### src/rtl/mem_lsu.sv
// mem_lsu: load/store unit for the memory stage.
//
// Accepts one datapath request at a time, checks alignment and bounds,
// issues a row-aligned access with byte enables to a handshaked data
// memory, waits for the response (with a watchdog) and returns
// extended load data or an exception code.
//
// Handshake semantics (all channels): a transfer happens on a rising
// clock edge where valid and ready are both 1. Once a producer raises
// valid it holds valid and its payload stable until that edge.
// On the memory request channel mem_req_o plays "valid" and mem_gnt_i
// plays "ready".
//
// Ports:
//   clk, resetn              clock (rising edge), async active-low reset
//   req_valid_i/req_ready_o  datapath request handshake
//   req_addr_i, req_size_i   byte address, size (0=B,1=H,2=W,3=D)
//   req_unsigned_i, req_wr_i zero-extend loads, store select
//   req_wr_data_i            right-justified store data
//   mem_req_o/mem_gnt_i      memory request handshake
//   mem_addr_o, mem_wr_o     row address ([2:0]=0), write select
//   mem_be_o, mem_wr_data_o  byte enables, lane-shifted store data
//   mem_rvalid_i, mem_rdata_i, mem_err_i  memory response
//   resp_valid_o/resp_ready_i response handshake
//   resp_rd_data_o           extended load data (0 for stores/exceptions)
//   exc_valid_o, exc_code_o  exception flag and cause
//   dbg_state_o              current FSM state (0=IDLE 1=ISSUE 2=WAIT 3=RESP)
module mem_lsu #(
  parameter int          ADDR_W   = 64,
  parameter logic [63:0] MEM_BASE = 64'd0,
  parameter logic [63:0] MEM_SIZE = 64'd524288,
  parameter int          TIMEOUT  = 255
) (
  input  logic              clk,
  input  logic              resetn,
  input  logic              req_valid_i,
  output logic              req_ready_o,
  input  logic [ADDR_W-1:0] req_addr_i,
  input  logic [1:0]        req_size_i,
  input  logic              req_unsigned_i,
  input  logic              req_wr_i,
  input  logic [63:0]       req_wr_data_i,
  output logic              mem_req_o,
  input  logic              mem_gnt_i,
  output logic [ADDR_W-1:0] mem_addr_o,
  output logic              mem_wr_o,
  output logic [7:0]        mem_be_o,
  output logic [63:0]       mem_wr_data_o,
  input  logic              mem_rvalid_i,
  input  logic [63:0]       mem_rdata_i,
  input  logic              mem_err_i,
  output logic              resp_valid_o,
  input  logic              resp_ready_i,
  output logic [63:0]       resp_rd_data_o,
  output logic              exc_valid_o,
  output logic [4:0]        exc_code_o,
  output logic [1:0]        dbg_state_o
);

  typedef enum logic [1:0] {S_IDLE, S_ISSUE, S_WAIT, S_RESP} state_t;

  // Bounds arithmetic is one bit wider than the address so that a request
  // whose end wraps past the top of the address space is out of bounds.
  localparam int AXW = ADDR_W + 1;
  localparam logic [AXW-1:0] BASE_X  = AXW'(MEM_BASE);
  localparam logic [AXW-1:0] LIMIT_X = AXW'(MEM_BASE) + AXW'(MEM_SIZE);

  state_t            state_q, state_d;
  logic [ADDR_W-1:0] addr_q;
  logic [1:0]        size_q;
  logic              uns_q, wr_q, exc_q;
  logic [7:0]        be_q;
  logic [63:0]       wd_q, rd_q;
  logic [4:0]        code_q;
  logic [31:0]       cnt_q;

  // Request checks, evaluated combinationally on the incoming request.
  logic           misal, oob;
  logic [AXW-1:0] addr_x, size_x;
  logic [7:0]     mask;
  always_comb begin
    misal  = 1'b0;
    mask   = 8'h01;
    size_x = '0;
    case (req_size_i)
      2'd0: begin misal = 1'b0;               mask = 8'h01; end
      2'd1: begin misal = req_addr_i[0];      mask = 8'h03; end
      2'd2: begin misal = |req_addr_i[1:0];   mask = 8'h0F; end
      default: begin misal = |req_addr_i[2:0]; mask = 8'hFF; end
    endcase
    size_x[3:0] = 4'd1 << req_size_i;
    addr_x      = {1'b0, req_addr_i};
    oob         = (addr_x < BASE_X) || ((addr_x + size_x) > LIMIT_X);
  end

  // Load extraction from the captured row.
  logic [63:0] sh, ld;
  always_comb begin
    sh = mem_rdata_i >> {addr_q[2:0], 3'b000};
    ld = sh;
    case (size_q)
      2'd0: ld = uns_q ? {56'd0, sh[7:0]}  : {{56{sh[7]}},  sh[7:0]};
      2'd1: ld = uns_q ? {48'd0, sh[15:0]} : {{48{sh[15]}}, sh[15:0]};
      2'd2: ld = uns_q ? {32'd0, sh[31:0]} : {{32{sh[31]}}, sh[31:0]};
      default: ld = sh;
    endcase
  end

  // The watchdog fires on the last cycle of the TIMEOUT-cycle budget so
  // that ISSUE+WAIT occupy exactly TIMEOUT cycles.
  logic tmo_hit;
  assign tmo_hit = (TIMEOUT != 0) && (cnt_q >= 32'(TIMEOUT - 1));

  logic accept, take_rsp, tmo_fault;
  always_comb begin
    state_d   = state_q;
    accept    = 1'b0;
    take_rsp  = 1'b0;
    tmo_fault = 1'b0;
    case (state_q)
      S_IDLE: if (req_valid_i) begin
        accept  = 1'b1;
        state_d = (misal || oob) ? S_RESP : S_ISSUE;
      end
      S_ISSUE: begin
        if (mem_gnt_i) state_d = S_WAIT;
        else if (tmo_hit) begin
          state_d   = S_RESP;
          tmo_fault = 1'b1;
        end
      end
      S_WAIT: begin
        if (mem_rvalid_i) begin
          state_d  = S_RESP;
          take_rsp = 1'b1;
        end else if (tmo_hit) begin
          state_d   = S_RESP;
          tmo_fault = 1'b1;
        end
      end
      default: if (resp_ready_i) state_d = S_IDLE;
    endcase
  end

  always_ff @(posedge clk or negedge resetn) begin
    if (!resetn) state_q <= S_IDLE;
    else         state_q <= state_d;
  end

  always_ff @(posedge clk or negedge resetn) begin
    if (!resetn) begin
      addr_q <= '0;
      size_q <= '0;
      uns_q  <= 1'b0;
      wr_q   <= 1'b0;
      be_q   <= '0;
      wd_q   <= '0;
      rd_q   <= '0;
      exc_q  <= 1'b0;
      code_q <= '0;
      cnt_q  <= '0;
    end else begin
      if (accept) cnt_q <= '0;
      else if (state_q == S_ISSUE || state_q == S_WAIT) cnt_q <= cnt_q + 32'd1;

      if (accept) begin
        addr_q <= req_addr_i;
        size_q <= req_size_i;
        uns_q  <= req_unsigned_i;
        wr_q   <= req_wr_i;
        be_q   <= mask << req_addr_i[2:0];
        wd_q   <= req_wr_i ? (req_wr_data_i << {req_addr_i[2:0], 3'b000}) : 64'd0;
        rd_q   <= '0;
        exc_q  <= misal || oob;
        // Cause = {1, store, access_fault}: 4/6 misaligned, 5/7 fault.
        code_q <= (misal || oob) ? {2'b00, 1'b1, req_wr_i, ~misal} : 5'd0;
      end else if (take_rsp) begin
        if (mem_err_i) begin
          rd_q   <= '0;
          exc_q  <= 1'b1;
          code_q <= {2'b00, 1'b1, wr_q, 1'b1};
        end else begin
          rd_q <= wr_q ? 64'd0 : ld;
        end
      end else if (tmo_fault) begin
        rd_q   <= '0;
        exc_q  <= 1'b1;
        code_q <= {2'b00, 1'b1, wr_q, 1'b1};
      end
    end
  end

  // Outputs decoded from state plus registered fields; zero outside
  // their owning state so reset values fall out of state_q == S_IDLE.
  logic in_issue, in_resp;
  assign in_issue       = (state_q == S_ISSUE);
  assign in_resp        = (state_q == S_RESP);
  assign req_ready_o    = (state_q == S_IDLE);
  assign mem_req_o      = in_issue;
  assign mem_addr_o     = in_issue ? {addr_q[ADDR_W-1:3], 3'b000} : '0;
  assign mem_wr_o       = in_issue & wr_q;
  assign mem_be_o       = in_issue ? be_q : 8'd0;
  assign mem_wr_data_o  = in_issue ? wd_q : 64'd0;
  assign resp_valid_o   = in_resp;
  assign resp_rd_data_o = in_resp ? rd_q : 64'd0;
  assign exc_valid_o    = in_resp & exc_q;
  assign exc_code_o     = in_resp ? code_q : 5'd0;
  assign dbg_state_o    = state_q;

endmodule

### config.mk
export PLATFORM = asap7
export DESIGN_NAME = mem_lsu
export DESIGN_NICKNAME = d
export VERILOG_FILES = /design/src/rtl/mem_lsu.sv
export SDC_FILE = /design/constraint.sdc
export NUM_CORES = 1
export LEC_CHECK = 0
export ABC_CLOCK_PERIOD_IN_PS = 565
export CAP_MARGIN = 20
export CORE_MARGIN = 1.5
export CORE_UTILIZATION = 45
export CORNER = TC
export CTS_BUF_LIST = BUFx8_ASAP7_75t_R BUFx16f_ASAP7_75t_R
export CTS_CLUSTER_DIAMETER = 50
export DETAILED_ROUTE_END_ITERATION = 8
export DONT_BUFFER_PORTS = 1
export PLACE_DENSITY = 0.58
export RECOVER_POWER = 100
export SLEW_MARGIN = 10
export SYNTH_ARGS = -nofsm -noshare
export SYNTH_HDL_FRONTEND = slang
export SYNTH_SLANG_ARGS = --single-unit
export TNS_END_PERCENT = 30
### constraint.sdc
# times in ps, capacitances in fF
create_clock -name clk -period 565 [get_ports clk]
set_clock_uncertainty 5 [all_clocks]
set_input_delay 84.75 -clock clk [delete_from_list [all_inputs] [get_ports clk]]
set_output_delay 84.75 -clock clk [all_outputs]
set_load 0.5 [all_outputs]
==> impl_metrics.tcl, run 1 <==
set metrics [dict create \
    rr_startpoint "cnt_q[6]" \
    gp_congestion 0.587 \
    critPathLaunchType "flip-flop" \
    status "finished, violations left" \
    vdd_drop_max_v 0.00397 \
    grt_pass1_wl_um 11000 \
    synth_fa_ha_area_share_pct 0 \
    layout_min_cycle_time_ps 542 \
    crit_type "reg -> out" \
    io_pins 415 \
    slew_headroom_pct -46.9 \
    grt-ovfl-total 0 \
    nFillCells 2995 \
    clk_pin_slew_worst_paths_ps 20 \
    synth_ff_type "DFFASRHQNx1" \
    avgSynthCellArea_um2 0.130 \
    cts_max_path_buffers 3 \
    wirelength_um 7640 \
    worst_setup_path_end_kind "output pin" \
    hold_path.class "in -> reg" \
    initial_core_util_pct 45.4 \
    grt_usage_pct 11.9 \
    die_h_um 27.0 \
    min_from "req_wr_data_i[15]" \
    area_growth_pct 7.12 \
    p_leak_nw 182 \
    die_area_um2 727 \
    crit_start "dbg_state_o[1]" \
    routed_via_density 8.67 \
    numCtsBuffers 16 \
    finalHoldViolCount 0 \
    grt_max_degree 148 \
    p_per_area_nw_per_um2 9120 \
    grt_pass1_vias 17600 \
    fin_crit_sh_pct 95.9 \
    arrival_ps 452 \
    drt-wirelength-per-cell_um 3.22 \
    diodes 0 \
    cp_cell_sequence "BUFx3, NAND2x1, BUFx10, BUFx4f, NOR2x1" \
    die_w_um 27.0 \
    ant_nets 0 \
    route.detailed.drc 0 \
    cts_tree "done" \
    first_iter_violations 513 \
    cts.sinks 241 \
    postLayoutCoreUtil_pct 48.7 \
    hold_depth 2 \
    r2r_cells 9 \
    synthArstFlopShare_pct 100 \
    dr.pass1.iters 6 \
    drv_slew 233 \
    synth_compound_area_share_pct 27.5 \
    violations "max-slew violations" \
    min_to "wd_q[15]" \
    syn_area_um2 258 \
    slowest_stage "DFFASRHQNx1" \
    synthXorXnorAreaFrac_pct 2.86 \
    fp-row-count 88 \
    vias 20600 \
    synth_comb_area_leader "compound AO/OA/AOI/OAI gates" \
    fmax_mhz 1850 \
    rsz0062_at_grt "false" \
    ys_ff_latch 241 \
    synth-simple-area-share_pct 26.9 \
    layout-drive-gt1-share_pct 23.6 \
    numPortBuffers 0 \
    tns_ps 0 \
    required_ps 475 \
    layout.nets 2392 \
    synth_cell_type_count 38 \
    worstMarginPinSlew_ps 470 \
    cp_max_fo 57 \
    clock_latency_ps 88 \
    slowest_delay_ps 76 \
    max-cap-violations 0 \
    synthCells 1992 \
    cts_post_setup_buffers_inserted 0 \
    r2r_setup_slack_ps 39 \
    reg2reg_to "rd_q[24]" \
    setup_violations 0 \
    dp_hpwl_um 5560 \
    fp.coreArea_um2 568 \
    yosysSeqAreaShare_pct 35.4 \
    synth_warnings 1 \
    ctsRootBufferMaster "BUFx8" \
    htree_num_levels 1 \
]
[per-layer routing]
layer  vias up  share of wire, %  global-route usage, %  routed length [um]
M1        7152                 -                      -                   -
M2       11500                35                   26.7                2710
M3        1659                45                   22.8                3450
M4         329                13                   4.97                1000
M5           0               6.2                   4.31                 470
M6           0                 0                      0                   0
M7           -                 0                      0                   0
[worst max-delay path by stage]
stage / to / depth (start not counted)
final: mem_addr_o[53] / 5
after global routing: mem_addr_o[53] / 5
after global placement: cnt_q[28] / 9
after floorplan: cnt_q[28] / 9
after detailed placement: cnt_q[28] / 9
after CTS: cnt_q[28] / 9
[flip-flops by register name, summed over array words and instances, names as in the netlist]
| name | flops |
|---|---|
| size_q | 2 |
| cnt_q | 32 |
| be_q | 8 |
| wr_q | 1 |
| rd_q | 64 |
| code_q | 3 |
| uns_q | 1 |
| dbg_state_o | 2 |
| wd_q | 64 |
| addr_q | 64 |
[power by group]
group / switching (mW) / total, mW / leakage, nW / internal, mW
logic: 0.704 / 1.26 / 135 / 0.555
registers: 0.183 / 0.856 / 37.6 / 0.673
clock network: 0.192 / 0.409 / 9.42 / 0.217
[cells in the final DEF (no fill, tap or decap), types with 16 or more instances in the layout]
cell type / instances
OAI22x1: 88
TIEHIx1: 241
DFFASRHQNx1: 241
AND5x1: 29
OAI21x1: 30
NOR2x1: 280
AND3x1: 88
OA211x2: 91
OA21x2: 118
AND4x1: 81
AO22x1: 16
AO21x1: 200
BUFx2: 84
AND2x2: 72
OR3x1: 27
NAND2x1: 120
INVx1: 149
AOI21x1: 19
OR2x2: 34
XNOR2x2: 34
[synth_stat cells, types with 29 or more instances]
library cell	instances	share of area [%]
AO21x1	200	6.8
OR2x2	34	1.2
BUFx2	167	4.7
DFFASRHQNx1	241	35
AND2x2	72	2.4
INVx1	150	2.5
AND3x1	88	3.0
OAI21x1	30	1.4
AND4x1	81	3.2
OA21x2	118	4.7
NAND2x1	120	4.1
OAI22x1	88	5.0
NOR2x1	280	9.5
XNOR2x2	34	2.1
OA211x2	91	4.1
AND5x1	29	1.3
[per-stage QoR]
step,cell area (um^2),total power [mW],setup slack [ps],instances,hold slack (ps)
2_1_floorplan,269,1.98,102,2236,51.7
3_3_place_gp,264,2.09,84.8,2265,53.5
3_5_place_dp,264,2.10,79.8,2265,53.6
4_1_cts,277,2.53,78.0,2371,1.52
5_1_grt,277,2.61,7.54,2375,2.22
6_report,277,2.52,23.0,2375,5.07
[critical path: cells and delay by family, from the launching register on]
family	cells	cell delay (ps)
buffers and inverters	3	140
flip-flops	1	76
AND/OR/NAND/NOR	2	66
[final cells by class]
cell class	instances	area (um^2)	share of cell area (%)
well taps	176	5.13	1.85
clock buffers	21	5.72	2.07
clock inverters	7	0.539	0.195
multi-input cells	1429	148	53.4
repair buffers	105	8.75	3.16
tie cells	246	10.8	3.89
flip-flops and latches	241	91.4	33.0
inverters	150	6.59	2.38
[cell families (layout without fill, tap and decap cells)]
logic type / count (synthesis) / count (layout)
xor+xnor: 46 / 46
other cells: 2 / 246
flops: 241 / 241
simple gates: 758 / 758
buf+inv: 320 / 283
compound gates: 625 / 625
[repair_timing]
action,in CTS,in global routing
endpoints found under the hold margin,171,3
hold buffers,78,1
setup endpoints to repair,0,28
No activity file was read; power rests on OpenSTA's default activity.
==> run 2: changes to the inputs <==
--- a/config.mk
+++ b/config.mk
@@ -5,16 +5,18 @@
 export SDC_FILE = /design/constraint.sdc
 export NUM_CORES = 1
 export LEC_CHECK = 0
-export ABC_CLOCK_PERIOD_IN_PS = 565
+export ABC_CLOCK_PERIOD_IN_PS = 620
 export CAP_MARGIN = 20
+export CELL_PAD_IN_SITES_DETAIL_PLACEMENT = 2
+export CELL_PAD_IN_SITES_GLOBAL_PLACEMENT = 2
 export CORE_MARGIN = 1.5
-export CORE_UTILIZATION = 45
+export CORE_UTILIZATION = 41
 export CORNER = TC
 export CTS_BUF_LIST = BUFx8_ASAP7_75t_R BUFx16f_ASAP7_75t_R
 export CTS_CLUSTER_DIAMETER = 50
 export DETAILED_ROUTE_END_ITERATION = 8
 export DONT_BUFFER_PORTS = 1
-export PLACE_DENSITY = 0.58
+export PLACE_DENSITY = 0.78
 export RECOVER_POWER = 100
 export SLEW_MARGIN = 10
 export SYNTH_ARGS = -nofsm -noshare
==> constraint.sdc (replaced) <==
# times in ps, capacitances in fF
create_clock -name clk -period 620 [get_ports clk]
set_clock_uncertainty 5 [all_clocks]
set_input_delay 93 -clock clk [delete_from_list [all_inputs] [get_ports clk]]
set_output_delay 93 -clock clk [all_outputs]
set_load 0.5 [all_outputs]
==> run 2 against run 1 <==
Against the previous run: the run ends with max-capacitance violations, max-slew violations unresolved; largest cell class unchanged; register-to-register slack gained 89 ps; via count down 2.2%; routed wire length is 8.4% higher; count of clock-buffer cells in the layout stayed put; final area down 1.8%; clock power fell by 6.6%; worst hold slack got worse by 0.52 ps; die area rose by 8.7%; sequential power decreased by 9.2%; sequential share of layout area rose by 0.60 points.
==> impl_metrics.tcl, run 2 (same netlist as run 1, synthesis figures left out) <==
set metrics [dict create \
    hold_path.class "in -> reg" \
    p_sw_mw 1.01 \
    r2r_setup_slack_ps 127 \
    postLayoutCoreUtil_pct 43.7 \
    grt_pass1_vias 18900 \
    fp-row-count 92 \
    vdd_drop_max_v 0.00538 \
    required_ps 522 \
    mostFrequentLayoutCell "NOR2x1" \
    place_inst 2272 \
    worstMarginPinSlew_ps 480 \
    die_area_um2 790 \
    p_clk_share_pct 16.5 \
    vias 20100 \
    worst_setup_path_end_kind "output pin" \
    ctsRootBufferMaster "BUFx8" \
    top_regs "addr_q: 64 flops, rd_q: 64 flops, wd_q: 64 flops" \
    critPathLaunchType "flip-flop" \
    dpl_worst_slack_ps 133 \
    cp_cell_sequence "BUFx2, NAND2x1, BUFx2, NOR2x1" \
    slowest_stage "BUFx2" \
    dr.pass1.iters 5 \
    drv_slew 192 \
    drt-wirelength-per-cell_um 3.58 \
    layout-drive-gt1-share_pct 21.1 \
    tns_ps 0 \
    htree_num_levels 1 \
    p_per_area_nw_per_um2 8530 \
    nFillCells 3892 \
    layout.nets 2323 \
    internal_power_mw 1.31 \
    wl_m4_um 904 \
    io_pins 415 \
    p_leak_nw 177 \
    fin_crit_sh_pct 88.1 \
    critical_path.most_common_cell "BUFx2" \
    ant_nets 0 \
    design_area_um2 272 \
    gp_congestion 0.588 \
    clock_latency_ps 88 \
    numCtsBuffers 17 \
    layout_min_cycle_time_ps 547 \
    power_mw 2.32 \
    initial_core_util_pct 41.5 \
    cts_post_setup_buffers_inserted 0 \
    first_iter_violations 535 \
    routed_via_density 8.70 \
    wirelength_um 8280 \
    slowest_delay_ps 115 \
    fmax_mhz 1830 \
    crit_start "dbg_state_o[1]" \
    crit_type "reg -> out" \
    wl_m2_um 2950 \
    arrival_ps 449 \
    finalHoldViolCount 0 \
    most-common-layout-cells "280 x NOR2x1, 241 x DFFASRHQNx1, 241 x TIEHIx1" \
    max-cap-violations 1 \
    rsz0062_at_grt "false" \
    route.detailed.drc 0 \
    switching_share_pct 43.4 \
    min_from "req_addr_i[6]" \
    dr_wl_m3_um 3860 \
    cp_max_fo 42 \
    setup_violations 0 \
    numPortBuffers 0 \
    rr_startpoint "cnt_q[6]" \
    fp.coreArea_um2 622 \
    die_w_um 28.1 \
    fin_cells 2314 \
    grt_usage_pct 12.0 \
    power_frac_comb_pct 50.0 \
    grt_max_degree 150 \
    slew_headroom_pct -49.9 \
    clk_pin_slew_worst_paths_ps 17 \
    status "finished, violations left" \
    cts_tree "done" \
    grt-ovfl-total 0 \
    grt_pass1_wl_um 12000 \
    die_h_um 28.1 \
    finalWorstSetupSlack_ps 73.5 \
    p_seq_share_pct 33.5 \
    diodes 0 \
    holdWs_ps 4.55 \
    cts.sinks 241 \
    cts_max_path_buffers 3 \
    area_growth_pct 5.22 \
    dp_hpwl_um 6230 \
    dpl-instance-area_um2 265 \
    violations "max-capacitance violations, max-slew violations" \
]
run 2: cell types whose count changed in the layout (fill, tap and decap cells not counted):
cell and change:
BUFx2 -67, BUFx3 -4, BUFx6f +3, INVx6 +2, AND5x1 +1, AND5x2 -1
BUFx10 -1, BUFx4f -1, INVx3 -1, INVx4 +1, INVx5 -1
run 2: power by group through the flow:
stage / Combinational (mW) / Sequential, mW / Clock [mW]
6_report: 1.16 / 0.777 / 0.382
5_1_grt: 1.21 / 0.786 / 0.399
4_1_cts: 1.16 / 0.777 / 0.385
3_5_place_dp: 1.15 / 0.784 / 0
3_3_place_gp: 1.13 / 0.781 / 0
2_1_floorplan: 1.06 / 0.748 / 0
run 2: path summary, 6_finish.rpt:
kind | to | depth (start not counted)
max reg2reg | cnt_q[28] | 9
min in group asynchronous | cnt_q[14] | 2
max in group asynchronous | wd_q[28] | 3
max | mem_addr_o[17] | 4
min | addr_q[6] | 1
min reg2reg | be_q[6] | 1
run 2: cell type report:
class	count	area [um^2]	share of cell area [%]
flip-flops and latches	241	91.4	33.6
clock inverters	8	0.685	0.252
tie cells	246	10.8	3.96
repair buffers	35	3.63	1.34
multi-input cells	1429	148	54.3
inverters	150	6.59	2.42
well taps	184	5.37	1.97
clock buffers	21	5.72	2.10
run 2: timing repair:
| action | 4_1_cts | 5_1_grt |
|---|---|---|
| setup endpoints to repair | 0 | 0 |
| hold buffers | 7 | 4 |
| endpoints found under the hold margin | 98 | 9 |
run 2: layer usage:
layer | global-route usage [%] | up-vias
M4 | 4.77 | 321
M1 | - | 7014
M3 | 23.6 | 1240
M6 | 0 | 0
M7 | 0 | -
M5 | 4.85 | 2
M2 | 25.7 | 11600
run 2: critical path: cells and delay by family (launching register included):
kind                   cells  cell delay, ps
AND/OR/NAND/NOR            2              86
buffers and inverters      2             176
flip-flops                 1              75
==> run 3: changes to the inputs <==
--- a/config.mk
+++ b/config.mk
@@ -5,6 +5,7 @@
 export SDC_FILE = /design/constraint.sdc
 export NUM_CORES = 1
 export LEC_CHECK = 0
+export ABC_AREA = 1
 export ABC_CLOCK_PERIOD_IN_PS = 620
 export CAP_MARGIN = 20
 export CELL_PAD_IN_SITES_DETAIL_PLACEMENT = 2
@@ -16,7 +17,7 @@
 export CTS_CLUSTER_DIAMETER = 50
 export DETAILED_ROUTE_END_ITERATION = 8
 export DONT_BUFFER_PORTS = 1
-export PLACE_DENSITY = 0.78
+export PLACE_DENSITY = 0.8
 export RECOVER_POWER = 100
 export SLEW_MARGIN = 10
 export SYNTH_ARGS = -nofsm -noshare
==> run 3 against run 2 <==
Against the previous run: the run ends with max-slew violations unresolved; count of clock-buffer cells in the layout is 1 higher; sequential share of layout area fell by 3.0 points; first-iteration DRC count shrank 6.9%; die area is 7.2% higher; critical endpoint is now rd_q[59]; clock power hardly changed; critical path depth grew 9; combinational power rose by 8%; cell count up 20%; largest cell class unchanged; setup slack got worse by 20 ps; final area rose by 9.8%; routed wire length is 12% higher; non-clock buffer count rose by 61.
==> impl_metrics.tcl, run 3 <==
set metrics [dict create \
    max-cap-violations 0 \
    fp.coreArea_um2 676 \
    fin_cells 2770 \
    finalHoldViolCount 0 \
    grt_usage_pct 12.5 \
    dr_wl_m3_um 4520 \
    p_sw_mw 1.05 \
    clk_pin_slew_worst_paths_ps 16 \
    numCtsBuffers 17 \
    dp_hpwl_um 6810 \
    arrival_ps 627 \
    reg2reg_to "rd_q[59]" \
    cts_post_setup_buffers_inserted 0 \
    holdWs_ps 6.59 \
    synth-simple-area-share_pct 32.7 \
    crit_start "addr_q[0]" \
    cp_max_fo 62 \
    die_area_um2 846 \
    p_clk_share_pct 16.0 \
    internal_power_mw 1.34 \
    cp_top_family "simple AND/OR/NAND/NOR gates" \
    fmax_mhz 1770 \
    yosysTopAreaCell "DFFASRHQNx1" \
    grt-ovfl-total 0 \
    tns_ps 0 \
    r2r_cells 13 \
    avgSynthCellArea_um2 0.120 \
    fp-row-count 96 \
    grt_pass1_wl_um 13400 \
    worst_setup_path_end_kind "flip-flop" \
    synth_compound_area_share_pct 24.4 \
    slowest_stage "NOR2x1" \
    syn_area_um2 279 \
    cp-endpoint "rd_q[59]" \
    fin_crit_sh_pct 91.3 \
    htree_num_levels 1 \
    ys_ff_latch 241 \
    cts_tree "done" \
    wl_m2_um 3220 \
    area_growth_pct 6.87 \
    violations "max-slew violations" \
    power_frac_comb_pct 52.2 \
    synth_warnings 1 \
    cts.sinks 241 \
    crit_type "reg -> reg" \
    first_iter_violations 498 \
    yosys-top-cells-count "370 x NOR2x1, 279 x AO21x1, 259 x INVx1, 241 x DFFASRHQNx1, 208 x AND2x2" \
    hold_buffers 57 \
    cp_cell_sequence "BUFx6f, AND2x2, AO21x1, NOR2x1, AO21x1, AOI22x1, AND3x1, NOR2x1, INVx1, NOR2x1, BUFx3, OAI21x1, AO32x1" \
    ctsRootBufferMaster "BUFx8" \
    drv_slew 137 \
    synth_comb_area_leader "simple AND/OR/NAND/NOR gates" \
    clock_latency_ps 87 \
    worstMarginPinSlew_ps 373 \
    top_regs "addr_q: 64 flops, rd_q: 64 flops, wd_q: 64 flops" \
    grt_pass1_vias 21000 \
    r2r_setup_slack_ps 54 \
    io_pins 415 \
    ant_nets 0 \
    drt-wirelength-per-cell_um 3.35 \
    diodes 0 \
    power_mw 2.39 \
    synth_ff_type "DFFASRHQNx1" \
    critical_path.most_common_cell "NOR2x1" \
    vdd_drop_max_v 0.00387 \
    synthXorXnorAreaFrac_pct 1.39 \
    crit_buf_inv 3 \
    switching_share_pct 44.0 \
    die_w_um 29.1 \
    cts_max_path_buffers 3 \
    mostFrequentLayoutCell "NOR2x1" \
    wirelength_um 9290 \
    die_h_um 29.1 \
    rsz0062_at_grt "false" \
    grt_max_degree 73 \
    synth.most_common_cell "NOR2x1" \
    layout-drive-gt1-share_pct 18.8 \
    dr.pass1.iters 4 \
    setup_violations 0 \
    slowest_delay_ps 92 \
    layout_min_cycle_time_ps 566 \
    synthCells 2326 \
    critPathLaunchType "flip-flop" \
    synth_cell_type_count 44 \
    netlist_top_cells_area "DFFASRHQNx1 33%, NOR2x1 12%, AO21x1 8.7%, AND2x2 6.5%, NAND2x1 5.0%" \
    vias 22500 \
    required_ps 681 \
    gp_congestion 0.606 \
    place_inst 2675 \
    synth_top_area_share_pct 32.7 \
    numPortBuffers 0 \
    slew_headroom_pct -16.6 \
    most-common-layout-cells "371 x NOR2x1, 279 x AO21x1, 259 x INVx1" \
    hold_path.class "in -> reg" \
    routed_via_density 8.13 \
    p_per_area_nw_per_um2 8010 \
    status "finished, violations left" \
    synth_fa_ha_area_share_pct 0 \
    wl_m4_um 1070 \
    rr_startpoint "addr_q[0]" \
    p_leak_nw 198 \
    synthArstFlopShare_pct 100 \
    layout.nets 2722 \
    initial_core_util_pct 41.3 \
    p_seq_share_pct 31.8 \
    cp.depth 13 \
    route.detailed.drc 0 \
    yosysSeqAreaShare_pct 32.7 \
]
[run 3: stage by stage]
step / utilization [%] / cell area, um^2 / setup WS, ps
CTS: 44.2 / 298 / 94.9
global placement: 42.5 / 288 / 96.7
detailed placement: 42.5 / 288 / 90.8
finish: 44.1 / 298 / 53.7
global route: 44.1 / 298 / 35.6
floorplan: - / 290 / 164
[run 3: layer usage]
| layer | GRT usage, % | part of all wire (%) | up-vias |
|---|---|---|---|
| M7 | 0 | 0 | - |
| M6 | 0 | 0 | 2 |
| M5 | 3.64 | 5.1 | 4 |
| M4 | 5.39 | 12 | 319 |
| M3 | 25.8 | 49 | 1472 |
| M2 | 26.5 | 35 | 12900 |
| M1 | - | - | 7851 |
[run 3: layout make-up]
cell class | count | area (um^2)
multi-input cells | 1648 | 163
fillers | 4530 | 378
repair buffers | 96 | 7.68
clock inverters | 7 | 0.525
flip-flops and latches | 241 | 91.4
well taps | 241 | 7.03
clock buffers | 22 | 5.89
tie cells | 246 | 10.8
inverters | 269 | 12.0
[run 3: power by group through the flow]
stage | registers, mW | clock network, mW | logic, mW
4_1_cts | 0.759 | 0.385 | 1.25
6_report | 0.760 | 0.381 | 1.25
3_3_place_gp | 0.763 | 0 | 1.21
5_1_grt | 0.769 | 0.398 | 1.31
3_5_place_dp | 0.767 | 0 | 1.22
2_1_floorplan | 0.742 | 0 | 1.10
[run 3: worst min path at each step]
| stage | endpoint | start | cells past startpoint |
|---|---|---|---|
| 2_1_floorplan | code_q[1] | code_q[1] | 1 |
| 3_3_place_gp | rd_q[30] | rd_q[30] | 1 |
| 3_5_place_dp | rd_q[30] | rd_q[30] | 1 |
| 4_1_cts | addr_q[31] | req_addr_i[31] | 1 |
| 5_1_grt | addr_q[24] | req_addr_i[24] | 1 |
| 6_report | uns_q | req_unsigned_i | 1 |
[run 3: cell families after synthesis]
family	Yosys count
AO/OA/AOI/OAI	652
other	2
flip-flops	241
buffers and inverters	435
XOR/XNOR	24
AND/OR/NAND/NOR	972
